==> config.mk <==
export PLATFORM = asap7
export DESIGN_NAME = flash_boot_loader_flat
export DESIGN_NICKNAME = d
export VERILOG_FILES = /design/src/rtl/flash_boot_loader_if.sv /design/src/rtl/flash_boot_loader.sv /design/src/flat_wrapper.sv
export SDC_FILE = /design/constraint.sdc
export NUM_CORES = 1
export LEC_CHECK = 0
export BUFFER_PORTS_ARGS = -buffer_cell BUFx2_ASAP7_75t_R
export CAP_MARGIN = 20
export CORE_MARGIN = 1.2
export CORE_UTILIZATION = 35
export CORNER = BC
export DETAILED_ROUTE_END_ITERATION = 16
export HOLD_SLACK_MARGIN = 3.0
export REMOVE_ABC_BUFFERS = 1
export SYNTH_ARGS = -nofsm -noshare
export SYNTH_HDL_FRONTEND = slang
export SYNTH_SLANG_ARGS = --single-unit
==> constraint.sdc <==
# times in ps, capacitances in fF
create_clock -name clock -period 393 [get_ports clock]
set_clock_uncertainty 15 [all_clocks]
set_input_delay 19.65 -clock clock [delete_from_list [all_inputs] [get_ports clock]]
set_output_delay 19.65 -clock clock [all_outputs]
set_load 5 [all_outputs]
==> src/rtl/flash_boot_loader_if.sv <==
// Flash-stream and memory-write signals of the boot loader.
// The loader drives the master side; the flash reader and memory sit on the slave side.
interface flash_boot_loader_if #(
    parameter int ADDR_WIDTH = 19
);
    logic                  flash_read_en;
    logic                  flash_read_active;
    logic                  flash_tValid;
    logic [7:0]            flash_tData;
    logic                  mem_we;
    logic [ADDR_WIDTH-1:0] mem_addr;
    logic [7:0]            mem_wdata;
    logic                  mem_ready;

    modport master (
        output flash_read_en,
        input  flash_read_active,
        input  flash_tValid,
        input  flash_tData,
        output mem_we,
        output mem_addr,
        output mem_wdata,
        input  mem_ready
    );

    modport slave (
        input  flash_read_en,
        output flash_read_active,
        output flash_tValid,
        output flash_tData,
        input  mem_we,
        input  mem_addr,
        input  mem_wdata,
        output mem_ready
    );
endinterface

==> src/rtl/flash_boot_loader.sv <==
// Copies NUM_BYTES from a flash byte stream into memory through a 2-entry FIFO,
// holding the CPU in reset until the whole image has been written.
module flash_boot_loader #(
    parameter int NUM_BYTES      = 16,
    parameter int LOAD_BASE_ADDR = 0,
    parameter int ADDR_WIDTH     = 19
) (
    input  logic                clock,
    input  logic                reset,
    input  logic                start,
    flash_boot_loader_if.master bus,
    output logic                cpu_reset_n,
    output logic                load_done,
    output logic                load_error,
    output logic [15:0]         checksum
);
    typedef enum logic [2:0] {IDLE, REQUEST, LOAD, DRAIN, DONE, ERROR} state_t;

    state_t      state;
    logic [16:0] rx_count;
    logic [16:0] wr_index;
    logic [7:0]  fifo_mem [2];
    logic        rd_ptr;
    logic        wr_ptr;
    logic [1:0]  fifo_count;

    logic in_rx;
    logic mem_we_int;
    logic pop;
    logic push_req;
    logic overflow;
    logic push;
    logic last_byte;
    logic abort;

    assign in_rx      = (state == REQUEST) || (state == LOAD);
    assign mem_we_int = (fifo_count != 2'd0) && (state != ERROR);
    assign pop        = mem_we_int && bus.mem_ready;
    assign push_req   = in_rx && bus.flash_tValid;
    // A full FIFO can still take a byte when the head leaves in the same cycle.
    assign overflow   = push_req && (fifo_count == 2'd2) && !pop;
    assign push       = push_req && !overflow;
    assign last_byte  = push && (rx_count == 17'(NUM_BYTES - 1));
    assign abort      = overflow
                     || ((state == LOAD) && !bus.flash_read_active && !last_byte)
                     || ((state == DRAIN) && bus.flash_tValid);

    assign bus.flash_read_en = in_rx;
    assign bus.mem_we        = mem_we_int;
    assign bus.mem_addr      = ADDR_WIDTH'(LOAD_BASE_ADDR) + ADDR_WIDTH'(wr_index);
    assign bus.mem_wdata     = mem_we_int ? fifo_mem[rd_ptr] : 8'h00;
    assign cpu_reset_n       = (state == DONE);
    assign load_done         = (state == DONE);
    assign load_error        = (state == ERROR);

    always_ff @(posedge clock) begin
        if (push) begin
            fifo_mem[wr_ptr] <= bus.flash_tData;
        end
    end

    always_ff @(posedge clock) begin
        if (reset) begin
            state      <= IDLE;
            rx_count   <= '0;
            wr_index   <= '0;
            checksum   <= '0;
            rd_ptr     <= 1'b0;
            wr_ptr     <= 1'b0;
            fifo_count <= 2'd0;
        end else begin
            if (push) begin
                wr_ptr   <= ~wr_ptr;
                rx_count <= rx_count + 17'd1;
                checksum <= checksum + {8'h00, bus.flash_tData};
            end
            if (pop) begin
                rd_ptr   <= ~rd_ptr;
                wr_index <= wr_index + 17'd1;
            end
            case ({push, pop})
                2'b10:   fifo_count <= fifo_count + 2'd1;
                2'b01:   fifo_count <= fifo_count - 2'd1;
                default: fifo_count <= fifo_count;
            endcase

            case (state)
                IDLE, DONE, ERROR: begin
                    if (start) begin
                        state    <= REQUEST;
                        rx_count <= '0;
                        wr_index <= '0;
                        checksum <= '0;
                    end
                end
                REQUEST: begin
                    if (last_byte) begin
                        state <= DRAIN;
                    end else if (bus.flash_read_active) begin
                        state <= LOAD;
                    end
                end
                LOAD: begin
                    if (last_byte) begin
                        state <= DRAIN;
                    end
                end
                DRAIN: begin
                    if ((fifo_count == 2'd0) && (wr_index == 17'(NUM_BYTES))) begin
                        state <= DONE;
                    end
                end
                default: state <= IDLE;
            endcase

            // Any abort discards whatever is still queued for memory.
            if (abort) begin
                state <= ERROR;
            end
            if (abort || (state == ERROR)) begin
                rd_ptr     <= 1'b0;
                wr_ptr     <= 1'b0;
                fifo_count <= 2'd0;
            end
        end
    end
endmodule

==> src/flat_wrapper.sv <==
// flat-port wrapper written by rule: the top's interface ports become plain ports
module flash_boot_loader_flat 
#(
    parameter int NUM_BYTES      = 16,
    parameter int LOAD_BASE_ADDR = 0,
    parameter int ADDR_WIDTH     = 19
)
  (clock, reset, start, cpu_reset_n, load_done, load_error, checksum, bus_flash_read_en, bus_flash_read_active, bus_flash_tValid, bus_flash_tData, bus_mem_we, bus_mem_addr, bus_mem_wdata, bus_mem_ready);
  flash_boot_loader_if #(.ADDR_WIDTH(ADDR_WIDTH)) bus_i ();
  input  logic clock;
  input  logic reset;
  input  logic start;
  output logic cpu_reset_n;
  output logic load_done;
  output logic load_error;
  output logic [15:0] checksum;
  output wire logic [$bits(bus_i.flash_read_en)-1:0] bus_flash_read_en;
  input wire logic [$bits(bus_i.flash_read_active)-1:0] bus_flash_read_active;
  input wire logic [$bits(bus_i.flash_tValid)-1:0] bus_flash_tValid;
  input wire logic [$bits(bus_i.flash_tData)-1:0] bus_flash_tData;
  output wire logic [$bits(bus_i.mem_we)-1:0] bus_mem_we;
  output wire logic [$bits(bus_i.mem_addr)-1:0] bus_mem_addr;
  output wire logic [$bits(bus_i.mem_wdata)-1:0] bus_mem_wdata;
  input wire logic [$bits(bus_i.mem_ready)-1:0] bus_mem_ready;
  assign bus_flash_read_en = bus_i.flash_read_en;
  assign bus_i.flash_read_active = bus_flash_read_active;
  assign bus_i.flash_tValid = bus_flash_tValid;
  assign bus_i.flash_tData = bus_flash_tData;
  assign bus_mem_we = bus_i.mem_we;
  assign bus_mem_addr = bus_i.mem_addr;
  assign bus_mem_wdata = bus_i.mem_wdata;
  assign bus_i.mem_ready = bus_mem_ready;
  flash_boot_loader #(.NUM_BYTES(NUM_BYTES), .LOAD_BASE_ADDR(LOAD_BASE_ADDR), .ADDR_WIDTH(ADDR_WIDTH)) u_core (.clock(clock), .reset(reset), .start(start), .bus(bus_i), .cpu_reset_n(cpu_reset_n), .load_done(load_done), .load_error(load_error), .checksum(checksum));
endmodule
[After elaboration in Yosys (flattened, before gate mapping)]
Memory sizes are Yosys's and may differ from the RTL's. A register that Yosys moved wholly into a read port is not among the register bits.
Index checks and enable logic that the tools add are counted.
Word-level totals
  memory bits (writable): 16
  register bits: 57
  logic and storage cells: 85
  input bits: 14
  memories kept: 1
Operators by class
  equal/unequal tests: 19
  reduce and logical (&&, ||, !) cells: 28
  add/subtract/negate cells: 5
  multiplexer cells: 22
  bitwise operators: 2
Memories
  u_core.fifo_mem: depth 2, bits a word 8, rd ports 1, clocked after Yosys merged registers in 1, write ports 1, RTL line flash_boot_loader.sv:22  | logic [7:0] fifo_mem [2];
Operators by type and width (count)
  17-bit two-way mux: 6
  16-bit two-way mux: 3
  17-bit by 1-bit adder with 17-bit output, second input constant: 2
  3-bit two-way mux: 6
  17-bit by 4-bit equality test with 1-bit output, second input constant: 1
  17-bit by 5-bit equality test with 1-bit output, second input constant: 1
  16-bit by 8-bit adder with 16-bit output: 1
  3-bit one-hot mux with 4 select lines: 1
  1-bit logical AND: 11
  3-bit by 2-bit != test with 1-bit output, second input constant: 3
  8-bit two-way mux: 1
  4-bit AND reduction: 2
  3-bit by 2-bit equality test with 1-bit output, second input constant: 2
  3-bit equality test, second input constant: 2
  2-bit equality test, second input constant: 2
  1-bit zero test: 4
  1-bit logical OR: 4
  1-bit two-way mux: 4
  2-bit != test, second input constant: 2
  4-bit by 2-bit != test with 1-bit output, second input constant: 1
  2-bit one-hot mux with 2 select lines: 1
  2-bit nonzero test: 2
  2-bit OR reduction: 2
  3-bit by 1-bit equality test with 1-bit output, second input constant: 1
  10 further kinds: 11

[Longest topological paths before layout]
Gate-level depths: netlist of run 1.
  word-level depth: 15
  mapped depth: 9
  mapped depth without buffers: 9

[Worst setup path after synthesis of run 1]
No wires, ideal clock.
  path kind: register -> register
  from: register u_core.state[1]
  to: register u_core.rx_count[16]
  cell stages (with the launch flop): 10
  library setup time: 15.0 ps
  data arrival time: 237.1 ps
  slack: 125.8 ps
  period minus slack after synthesis: 267.2 ps
  path through: DFFHQNx1 BUFx3 XOR2x1 AND3x4 NAND3x2 OR5x1 BUFx3 OR5x1 XOR2x2 AND2x2
Between the ends
  longest elaborated chain between the ends: 10
  elaborated cells between the ends (all ways): 19
  classes of those cells: eq/ne (5); mux (3); reduce/logical (11)
RTL lines
  start, declared: RTL line flash_boot_loader.sv:19  | state_t state;
  start signal, assigned: RTL line flash_boot_loader.sv:64  | state <= IDLE;
  start signal, assigned: RTL line flash_boot_loader.sv:90  | state <= REQUEST;
  start signal, assigned: RTL line flash_boot_loader.sv:98  | state <= DRAIN;
  3-bit by 1-bit equality test with 1-bit output (tied with other cells): RTL line flash_boot_loader.sv:36  | assign in_rx = (state == REQUEST) || (state == LOAD);
  1-bit logical OR / 1-bit logical AND (equally long branches): RTL line flash_boot_loader.sv:36, flash_boot_loader.sv:37
  1-bit logical AND, on equally long branches: RTL line flash_boot_loader.sv:39, flash_boot_loader.sv:38
  1-bit logical AND / 1-bit zero test (equally long branches): RTL line flash_boot_loader.sv:41  | assign overflow = push_req && (fifo_count == 2'd2) && !pop;
  1-bit logical AND: RTL line flash_boot_loader.sv:41
  1-bit zero test: RTL line flash_boot_loader.sv:42  | assign push = push_req && !overflow;
  1-bit logical AND: RTL line flash_boot_loader.sv:42
  17-bit two-way mux: RTL line flash_boot_loader.sv:72  | if (push) begin
  17-bit two-way mux: RTL line flash_boot_loader.sv:89  | if (start) begin
  17-bit two-way mux *: RTL line flash_boot_loader.sv:87  | case (state)
  end signal, assigned: RTL line flash_boot_loader.sv:74  | rx_count <= rx_count + 17'd1;
  end, declared: RTL line flash_boot_loader.sv:20  | logic [16:0] rx_count;
Every way passes the cells marked *; elsewhere a longest branch is shown, timed or not.
A chain may end at the register's enable or synchronous reset.

[Worst setup path in the final report of run 1]
Ends and elaborated chain as after synthesis.

==> impl_metrics.json, run 1 <==
{
  "wl_m2_um": 465,
  "crit_path_end_kind": "register",
  "tritoncts": "built",
  "maxCapViolCount": 0,
  "m3_length_um": 533,
  "synth-main-ff-cell": "DFFHQNx1",
  "seqCellArea_um2": 21.6,
  "drive_gt1_frac": 0.393,
  "fmax_ghz": 3.28,
  "drc": 0,
  "cp-start-kind": "register",
  "rsz0062_at_grt": "no",
  "synth_cell_types": 37,
  "syn_area_um2": 58.9,
  "pwr_density_cell_nw_per_um2": 16100,
  "core_area_um2": 164,
  "hp-class": "in -> reg",
  "p_leak_nw": 44.5,
  "routed_wl_um": 1120,
  "cts_root_buffer": "BUFx4",
  "crit_type": "reg -> reg",
  "status": "complete, no violations",
  "critPathSlowestCell": "DFFHQNx1",
  "tightest_slew_ps": 105,
  "clkSlewWorstSetupHoldPaths_ps": 19,
  "numCtsBuffers": 9,
  "fin_nets": 565,
  "grt_max_degree": 24,
  "ys_seq_area_frac": 0.366,
  "drt-vias-per-instance": 6.53,
  "final.period_utilization": 0.775,
  "firstDrtPassIters": 2,
  "postCtsSetupRepairBufs": 0,
  "grt_pass1_vias": 4009,
  "n_fill_cell": 833,
  "multi_input_area_um2": 32.8,
  "clk_path_buf_depth": 2,
  "critical-path-max-stage-delay_ps": 65,
  "grt_pass1_wl_um": 1810,
  "die_x_um": 15.4,
  "p_clk_frac": 0.192,
  "port_buffers": 59,
  "final_cell_mix": "93 x BUFx2, 74 x DFFHQNx1, 57 x INVx1",
  "critPathTopFamily": "simple AND/OR/NAND/NOR gates",
  "yosysWarnings": 1,
  "hold_viol_final": 0,
  "combPwrFrac": 0.416,
  "crit_path_frequent_cell": "OR5x1",
  "crit_start": "u_core.state[1]$_SDFFE_PP0P_",
  "cp_cell_sequence": "XOR2x1 > AND3x4 > NAND3x2 > OR5x1 > OR5x1 > XOR2x2 > AND2x2",
  "clkLatencyLatePin_ps": 48,
  "setup_tns_ps": 0,
  "avgSynthCellArea_um2": 0.126,
  "preCtsSetupSlack_ps": 88.7,
  "synth_cells": 467,
  "ir_drop_uv": 3420,
  "cp_num_buf_inv": 0,
  "utilization": 0.420,
  "regToRegStartpoint": "u_core.state[1]$_SDFFE_PP0P_",
  "swShare": 0.354,
  "overflow": 0,
  "arrival_ps": 329,
  "num_vias": 4236,
  "wl_per_cell_um": 1.72,
  "internal-power_mw": 0.717,
  "setup_slack_ps": 88.5,
  "hpwlAfterDp_um": 826,
  "diodes": 0,
  "p_sw_mw": 0.392,
  "clock_sinks": 74,
  "dieHeight_um": 15.4,
  "route.m4.wl_um": 84,
  "slew_viol_final": 0,
  "syn2layout_area_growth_pct": 16.8,
  "critPathRequiredTime_ps": 418,
  "r2r_cells": 7,
  "hold_ws_ps": 7.93,
  "min_period_ps": 305,
  "regToRegSetupSlack_ps": 88,
  "async_reset_ff_frac": 0,
  "setup_viol": 0,
  "drt_iter0_drc": 70,
  "io_pins": 62,
  "initial_core_util": 0.360,
  "dieArea_um2": 236,
  "cp_max_fo": 13,
  "cp_num_cells": 7,
  "num_rows": 47,
  "r2r-end": "u_core.rx_count[16]$_SDFF_PP0_",
  "seq_power_share": 0.392,
  "cts_resized": 0,
  "antenna_left": 0,
  "maxSlewHeadroom": 0.673,
  "endpoint": "u_core.rx_count[16]$_SDFF_PP0_",
  "grt_usage": 0.0589,
  "final_common_cell": "BUFx2",
  "htreeDepth": 3,
  "place_congestion": 0.553,
  "ys_ff_latch": 74
}
[cell usage after synthesis, types with 3 or more instances]
cell type   n  area (µm²)
AND2x2     35        3.06
AND3x1     39        3.41
AND4x1     12        1.22
AND5x1      4       0.467
AO21x1     27        2.36
AO22x1      6       0.787
AO32x1      3       0.350
AOI21x1     9        1.05
BUFx2      19        1.39
BUFx3       4       0.350
DFFHQNx1   74        21.6
INVx1      57        2.49
MAJx2       4       0.525
NAND2x1    29        2.54
NOR2x1     13        1.14
OA211x2    18        2.10
OA21x2      4       0.408
OAI21x1    19        2.22
OR2x2      10       0.875
OR3x1      24        2.10
OR4x1       8       0.816
OR5x1       7       0.816
XNOR2x2    18        2.89
XOR2x2     11        1.76
[area by class of cell]
class / instances / area share
Multi-Input combinational cell: 310 / 0.477
Sequential cell: 74 / 0.313
Timing Repair Buffer: 95 / 0.103
Tap cell: 94 / 0.0398
Inverter: 58 / 0.0375
Clock buffer: 14 / 0.0246
Clock inverter: 2 / 0.00275
Tie cell: 2 / 0.00127
[kinds of logic after synthesis]
group,after synthesis,synth area share
and+or+nand+nor,185,0.292
AOI/OAI and AO/OA,90,0.171
buffers and inverters,82,0.0757
DFF,74,0.366
xor gates and xnor gates,30,0.0819
adders and majority gates,5,0.0124
other,1,0.000742
[state kept, by name (all words and copies together), names as in the netlist, named ones only]
name	cells
u_core.fifo_mem	16
u_core.state	3
u_core.rx_count	17
u_core.fifo_count	2
u_core.checksum	16
u_core.rd_ptr	1
u_core.wr_ptr	1
u_core.wr_index	17
[stage by stage]
stage	total power, mW	area [µm²]	std cells
2_1_floorplan	0.801	57.1	444
3_3_place_gp	0.875	64.3	599
3_5_place_dp	0.880	64.5	600
4_1_cts	1.11	68.8	648
5_1_grt	1.15	68.8	649
6_report	1.11	68.8	649
[power by group through the flow]
stage | combinational, mW | sequential, mW | clock, mW
floorplan | 0.361 | 0.441 | 0
global placement | 0.429 | 0.446 | 0
detailed placement | 0.434 | 0.446 | 0
CTS | 0.463 | 0.435 | 0.216
global route | 0.484 | 0.439 | 0.225
finish | 0.462 | 0.435 | 0.213
[per-layer routing]
layer,part of all wire,vias up,global-route usage
M2,0.42,2254,0.130
M7,0,-,0
M3,0.48,185,0.116
M4,0.075,46,0.0227
M6,0,0,0
M5,0.029,0,0.0177
M1,-,1751,-
[worst reg2reg max path: stages, from the launching register on]
cell,delay [ps]
DFFHQNx1,65
XOR2x1,28
AND3x4,32
NAND3x2,15
OR5x1,57
OR5x1,44
XOR2x2,26
AND2x2,14
[worst min path at each step]
stage	cells after the start	end	start
floorplan	1	u_core.state[0]$_SDFFE_PP0P_	reset
finish	5	u_core.state[0]$_SDFFE_PP0P_	bus_flash_tValid
global route	5	u_core.state[0]$_SDFFE_PP0P_	bus_flash_tValid
CTS	4	u_core.fifo_mem[1][3]$_DFFE_PP_	bus_flash_tData[3]
global placement	2	u_core.state[0]$_SDFFE_PP0P_	reset
detailed placement	2	u_core.state[0]$_SDFFE_PP0P_	reset
[what timing repair did]
| action | 4_1_cts | 5_1_grt |
|---|---|---|
| setup endpoints to repair | 0 | 0 |
| hold endpoints to repair | 41 | 1 |
| hold buffers | 32 | 1 |
Power figures use the tool's default switching activity.
==> inputs of run 2 (changes only) <==
- clock period: 393 -> 265 ps (I/O delays scaled with it)
==> impl_metrics.json, run 2 (same netlist as run 1, synthesis figures left out) <==
{
  "maxSlewHeadroom": 0.684,
  "tritoncts": "built",
  "crit_path_end_kind": "register",
  "drc": 0,
  "rsz0062_at_grt": "no",
  "overflow": 0,
  "design_area_um2": 71.2,
  "diodes": 0,
  "crit_type": "reg -> reg",
  "cts_root_buffer": "BUFx4",
  "placed_area_um2": 66.6,
  "pwr_density_cell_nw_per_um2": 23500,
  "place_congestion": 0.581,
  "wl_m2_um": 477,
  "tightest_slew_ps": 101,
  "grt_max_degree": 31,
  "utilization": 0.435,
  "syn2layout_area_growth_pct": 20.9,
  "clkSlewWorstSetupHoldPaths_ps": 18,
  "min_period_ps": 256,
  "hpwlAfterDp_um": 845,
  "final_cell_mix": "98 x BUFx2, 74 x DFFHQNx1, 57 x INVx1",
  "final_common_cell": "BUFx2",
  "instances_no_fill": 680,
  "routed_wl_um": 1130,
  "power_mw": 1.68,
  "cts_resized": 0,
  "m3_length_um": 540,
  "initial_core_util": 0.360,
  "top_regs": "u_core.rx_count x17, u_core.wr_index x17",
  "arrival_ps": 278,
  "preCtsSetupSlack_ps": 8.19,
  "crit_path_frequent_cell": "OR5x1",
  "grt_usage": 0.0602,
  "num_rows": 47,
  "drt-vias-per-instance": 6.38,
  "setup_viol": 0,
  "dieArea_um2": 236,
  "critPathRequiredTime_ps": 286,
  "slew_viol_final": 0,
  "wl_per_cell_um": 1.67,
  "p_leak_nw": 47.9,
  "final.period_utilization": 0.967,
  "placed_cells": 625,
  "io_pins": 62,
  "fmax_ghz": 3.90,
  "drt_iter0_drc": 97,
  "clk_path_buf_depth": 2,
  "cp_cell_sequence": "AO32x1 > OR5x1 > OR5x1 > OR3x2 > OR3x1 > AOI21x1",
  "htreeDepth": 3,
  "clkLatencyLatePin_ps": 48,
  "hp-class": "in -> reg",
  "hold_viol_final": 0,
  "fin_nets": 596,
  "drive_gt1_frac": 0.425,
  "grt_pass1_vias": 4197,
  "dieHeight_um": 15.4,
  "hold_ws_ps": 6.02,
  "route.m4.wl_um": 80,
  "ir_drop_uv": 6040,
  "clock_sinks": 74,
  "cp_max_fo": 6,
  "firstDrtPassIters": 3,
  "critical-path-max-stage-delay_ps": 52,
  "grt_pass1_wl_um": 1870,
  "antenna_left": 0,
  "critPathSlowestCell": "DFFHQNx1",
  "die_x_um": 15.4,
  "cp-start-kind": "register",
  "setup_tns_ps": 0,
  "maxCapViolCount": 0,
  "top_layer": "M5",
  "core_area_um2": 164,
  "num_vias": 4337,
  "setup_slack_ps": 8.66,
  "status": "complete, no violations",
  "port_buffers": 59,
  "numCtsBuffers": 9
}
[run 2: cell count changes in the layout (fill, tap and decap cells not counted), sizes merged]
cell  previous run  this run
BUF            109       140
[run 2: repair_timing]
item                                   in CTS  in global routing
setup buffers                               0                  0
hold buffers                               39                  0
endpoints found under the hold margin      56                  0
[run 2: power by group]
group / total [mW] / switching [mW] / internal [mW]
registers: 0.636 / 0.0711 / 0.565
logic: 0.736 / 0.364 / 0.372
clock network: 0.305 / 0.157 / 0.148
[run 2: layout make-up]
type	count	area, µm²
tie	2	0.0875
tap	94	2.74
timing repair buffer	126	9.59
sequential	74	21.6
fill	846	92.5
clock inverter	2	0.190
clock buffer	14	1.62
multi-input combinational	310	32.8
inverter	58	2.58
[run 2: layer usage]
layer / track usage / vias up
M7: 0 / -
M2: 0.133 / 2325
M6: 0 / 0
M4: 0.0202 / 43
M3: 0.120 / 156
M1: - / 1813
M5: 0.0195 / 0
[run 2: worst paths after layout]
kind	start	end	slack, ps	depth (start not counted)
max	u_core.fifo_count[1]$_SDFFE_PP0P_	u_core.wr_index[16]$_SDFF_PP0_	9	6
min	start	u_core.wr_index[9]$_SDFF_PP0_	6	5
max reg2reg	u_core.fifo_count[1]$_SDFFE_PP0P_	u_core.wr_index[16]$_SDFF_PP0_	9	6
min reg2reg	u_core.checksum[9]$_SDFF_PP0_	u_core.checksum[9]$_SDFF_PP0_	29	1
[run 2: critical path, delay by kind of cell, from the launching register on]
| family | cells | cell delay [ps] |
|---|---|---|
| AND/OR/NAND/NOR | 4 | 134 |
| AO/OA/AOI/OAI | 2 | 43 |
| flip-flops | 1 | 52 |
==> inputs of run 3 (changes only) <==
- CORE_UTILIZATION: 35 -> 53
- PLACE_DENSITY: default -> 0.79
- clock period: 265 -> 230 ps (I/O delays scaled with it)
==> impl_metrics.json, run 3 (same netlist as run 1, synthesis figures left out) <==
{
  "preCtsSetupSlack_ps": -12.7,
  "critical-path-max-stage-delay_ps": 50,
  "p_leak_nw": 57.9,
  "seq_power_share": 0.347,
  "diodes": 0,
  "num_vias": 4808,
  "drive_gt1_frac": 0.488,
  "utilization": 0.717,
  "combPwrFrac": 0.499,
  "setup_tns_ps": -91.5,
  "rsz0062_at_grt": "yes",
  "core_area_um2": 107,
  "drc": 0,
  "numCtsBuffers": 9,
  "dieArea_um2": 168,
  "drt-vias-per-instance": 6.72,
  "firstDrtPassIters": 2,
  "internal-power_mw": 1.36,
  "p_clk_frac": 0.154,
  "cp-start-kind": "register",
  "antenna_left": 0,
  "tightest_slew_ps": 100,
  "fmax_ghz": 4.13,
  "overflow": 0,
  "htreeDepth": 3,
  "critPathSlowestCell": "DFFHQNx1",
  "num_rows": 38,
  "final.period_utilization": 1.05,
  "power_mw": 2.08,
  "setup_slack_ps": -12.3,
  "crit_type": "reg -> reg",
  "placed_cells": 643,
  "crit_path_end_kind": "register",
  "initial_core_util": 0.548,
  "clkLatencyLatePin_ps": 47,
  "grt_pass1_wl_um": 1950,
  "port_buffers": 59,
  "clk_path_buf_depth": 2,
  "grt_max_degree": 47,
  "violations": "negative setup slack",
  "arrival_ps": 263,
  "critPathTopFamily": "simple AND/OR/NAND/NOR gates",
  "clock_sinks": 74,
  "setup_viol": 24,
  "min_period_ps": 242,
  "final_cell_mix": "101 x BUFx2, 74 x DFFHQNx1, 67 x BUFx3",
  "wl_m2_um": 432,
  "route.m4.wl_um": 100,
  "slew_viol_final": 0,
  "top_layer": "M5",
  "m3_length_um": 629,
  "wl_per_cell_um": 1.70,
  "place_congestion": 0.585,
  "cp_cell_sequence": "INVx4 > AO32x1 > OR5x1 > OR5x1 > OR3x2 > OR3x1 > AOI21x1",
  "cts_root_buffer": "BUFx2",
  "ir_drop_uv": 13100,
  "grt_usage": 0.0879,
  "swShare": 0.346,
  "cp_num_cells": 7,
  "die_x_um": 12.9,
  "pwr_density_cell_nw_per_um2": 27000,
  "grt_pass1_vias": 4528,
  "hold_viol_final": 0,
  "hpwlAfterDp_um": 851,
  "cp_num_buf_inv": 1,
  "r2r_cells": 7,
  "p_sw_mw": 0.720,
  "top_regs": "u_core.rx_count x17, u_core.wr_index x17",
  "hold_path_depth": 5,
  "clkSlewWorstSetupHoldPaths_ps": 26,
  "status": "finished, violations left",
  "cp_max_fo": 3,
  "maxCapViolCount": 0,
  "syn2layout_area_growth_pct": 30.8,
  "dieHeight_um": 12.9,
  "crit_path_frequent_cell": "OR5x1",
  "routed_wl_um": 1210,
  "hp-class": "in -> reg",
  "final_common_cell": "BUFx2",
  "tritoncts": "built",
  "critPathRequiredTime_ps": 251,
  "drt_iter0_drc": 86,
  "fin_nets": 649,
  "instances_no_fill": 715,
  "io_pins": 62,
  "maxSlewHeadroom": 0.686
}
## run 3: cell count changes in the layout (fill, tap and decap cells not counted), moves of 2 or more
cell	change
BUFx4	-9
BUFx6f	+22
NAND2x2	+2
NAND2x1	-2
AND2x4	+2
AND3x1	-2
INVx1	-2
BUFx3	+39
BUFx2	+3
AND2x2	-2
AO22x1	-2
AO22x2	+2
## run 3: layout make-up
| class | instances | area, µm² |
|---|---|---|
| flip-flops and latches | 74 | 21.6 |
| multi-input cells | 310 | 33.3 |
| fillers | 534 | 30.4 |
| clock buffers | 16 | 1.62 |
| tie cells | 2 | 0.0875 |
| well taps | 76 | 2.22 |
| inverters | 58 | 2.64 |
| repair buffers | 179 | 15.6 |
## run 3: metrics by stage
step	cell area [µm²]	hold slack, ps
after CTS	75.4	3.54
final	77.1	5.23
after floorplan	57.1	-8.77
after global placement	69.4	10.6
after detailed placement	69.4	10.7
after global routing	77.1	3.15
## run 3: per-layer routing
metal  GRT usage  vias up
M4        0.0198       59
M6             0        0
M3         0.191      295
M1             -     1918
M7             0        -
M5        0.0336        0
M2         0.182     2536
## run 3: repair_timing
action	CTS	global route
setup buffers	7	9
hold endpoints to repair	65	4
hold buffers	36	3
setup endpoints to repair	28	48
resized for setup	37	17
cloned	1	1
pin swaps	18	24
## run 3: path summary, 6_finish.rpt
| path | startpoint | end | slack, ps |
|---|---|---|---|
| max | u_core.state[2]$_SDFFE_PP0P_ | u_core.wr_index[16]$_SDFF_PP0_ | -12 |
| min | bus_flash_tData[2] | u_core.checksum[2]$_SDFF_PP0_ | 5 |
| max reg2reg | u_core.state[2]$_SDFFE_PP0P_ | u_core.wr_index[16]$_SDFF_PP0_ | -12 |
| min reg2reg | u_core.checksum[9]$_SDFF_PP0_ | u_core.checksum[9]$_SDFF_PP0_ | 29 |
## run 3: tightest hold or removal path, stage by stage
cell and delay (ps):
BUFx2 10, BUFx2 17, XNOR2x2 19, AOI21x1 6, OA21x2 16
## run 3: power by group through the flow
| stage | registers, mW | logic (mW) | clock network [mW] |
|---|---|---|---|
| after floorplan | 0.753 | 0.616 | 0 |
| after global placement | 0.741 | 0.835 | 0 |
| after detailed placement | 0.743 | 0.845 | 0 |
| after CTS | 0.722 | 0.985 | 0.322 |
| after global routing | 0.729 | 1.08 | 0.337 |
| final | 0.722 | 1.04 | 0.321 |
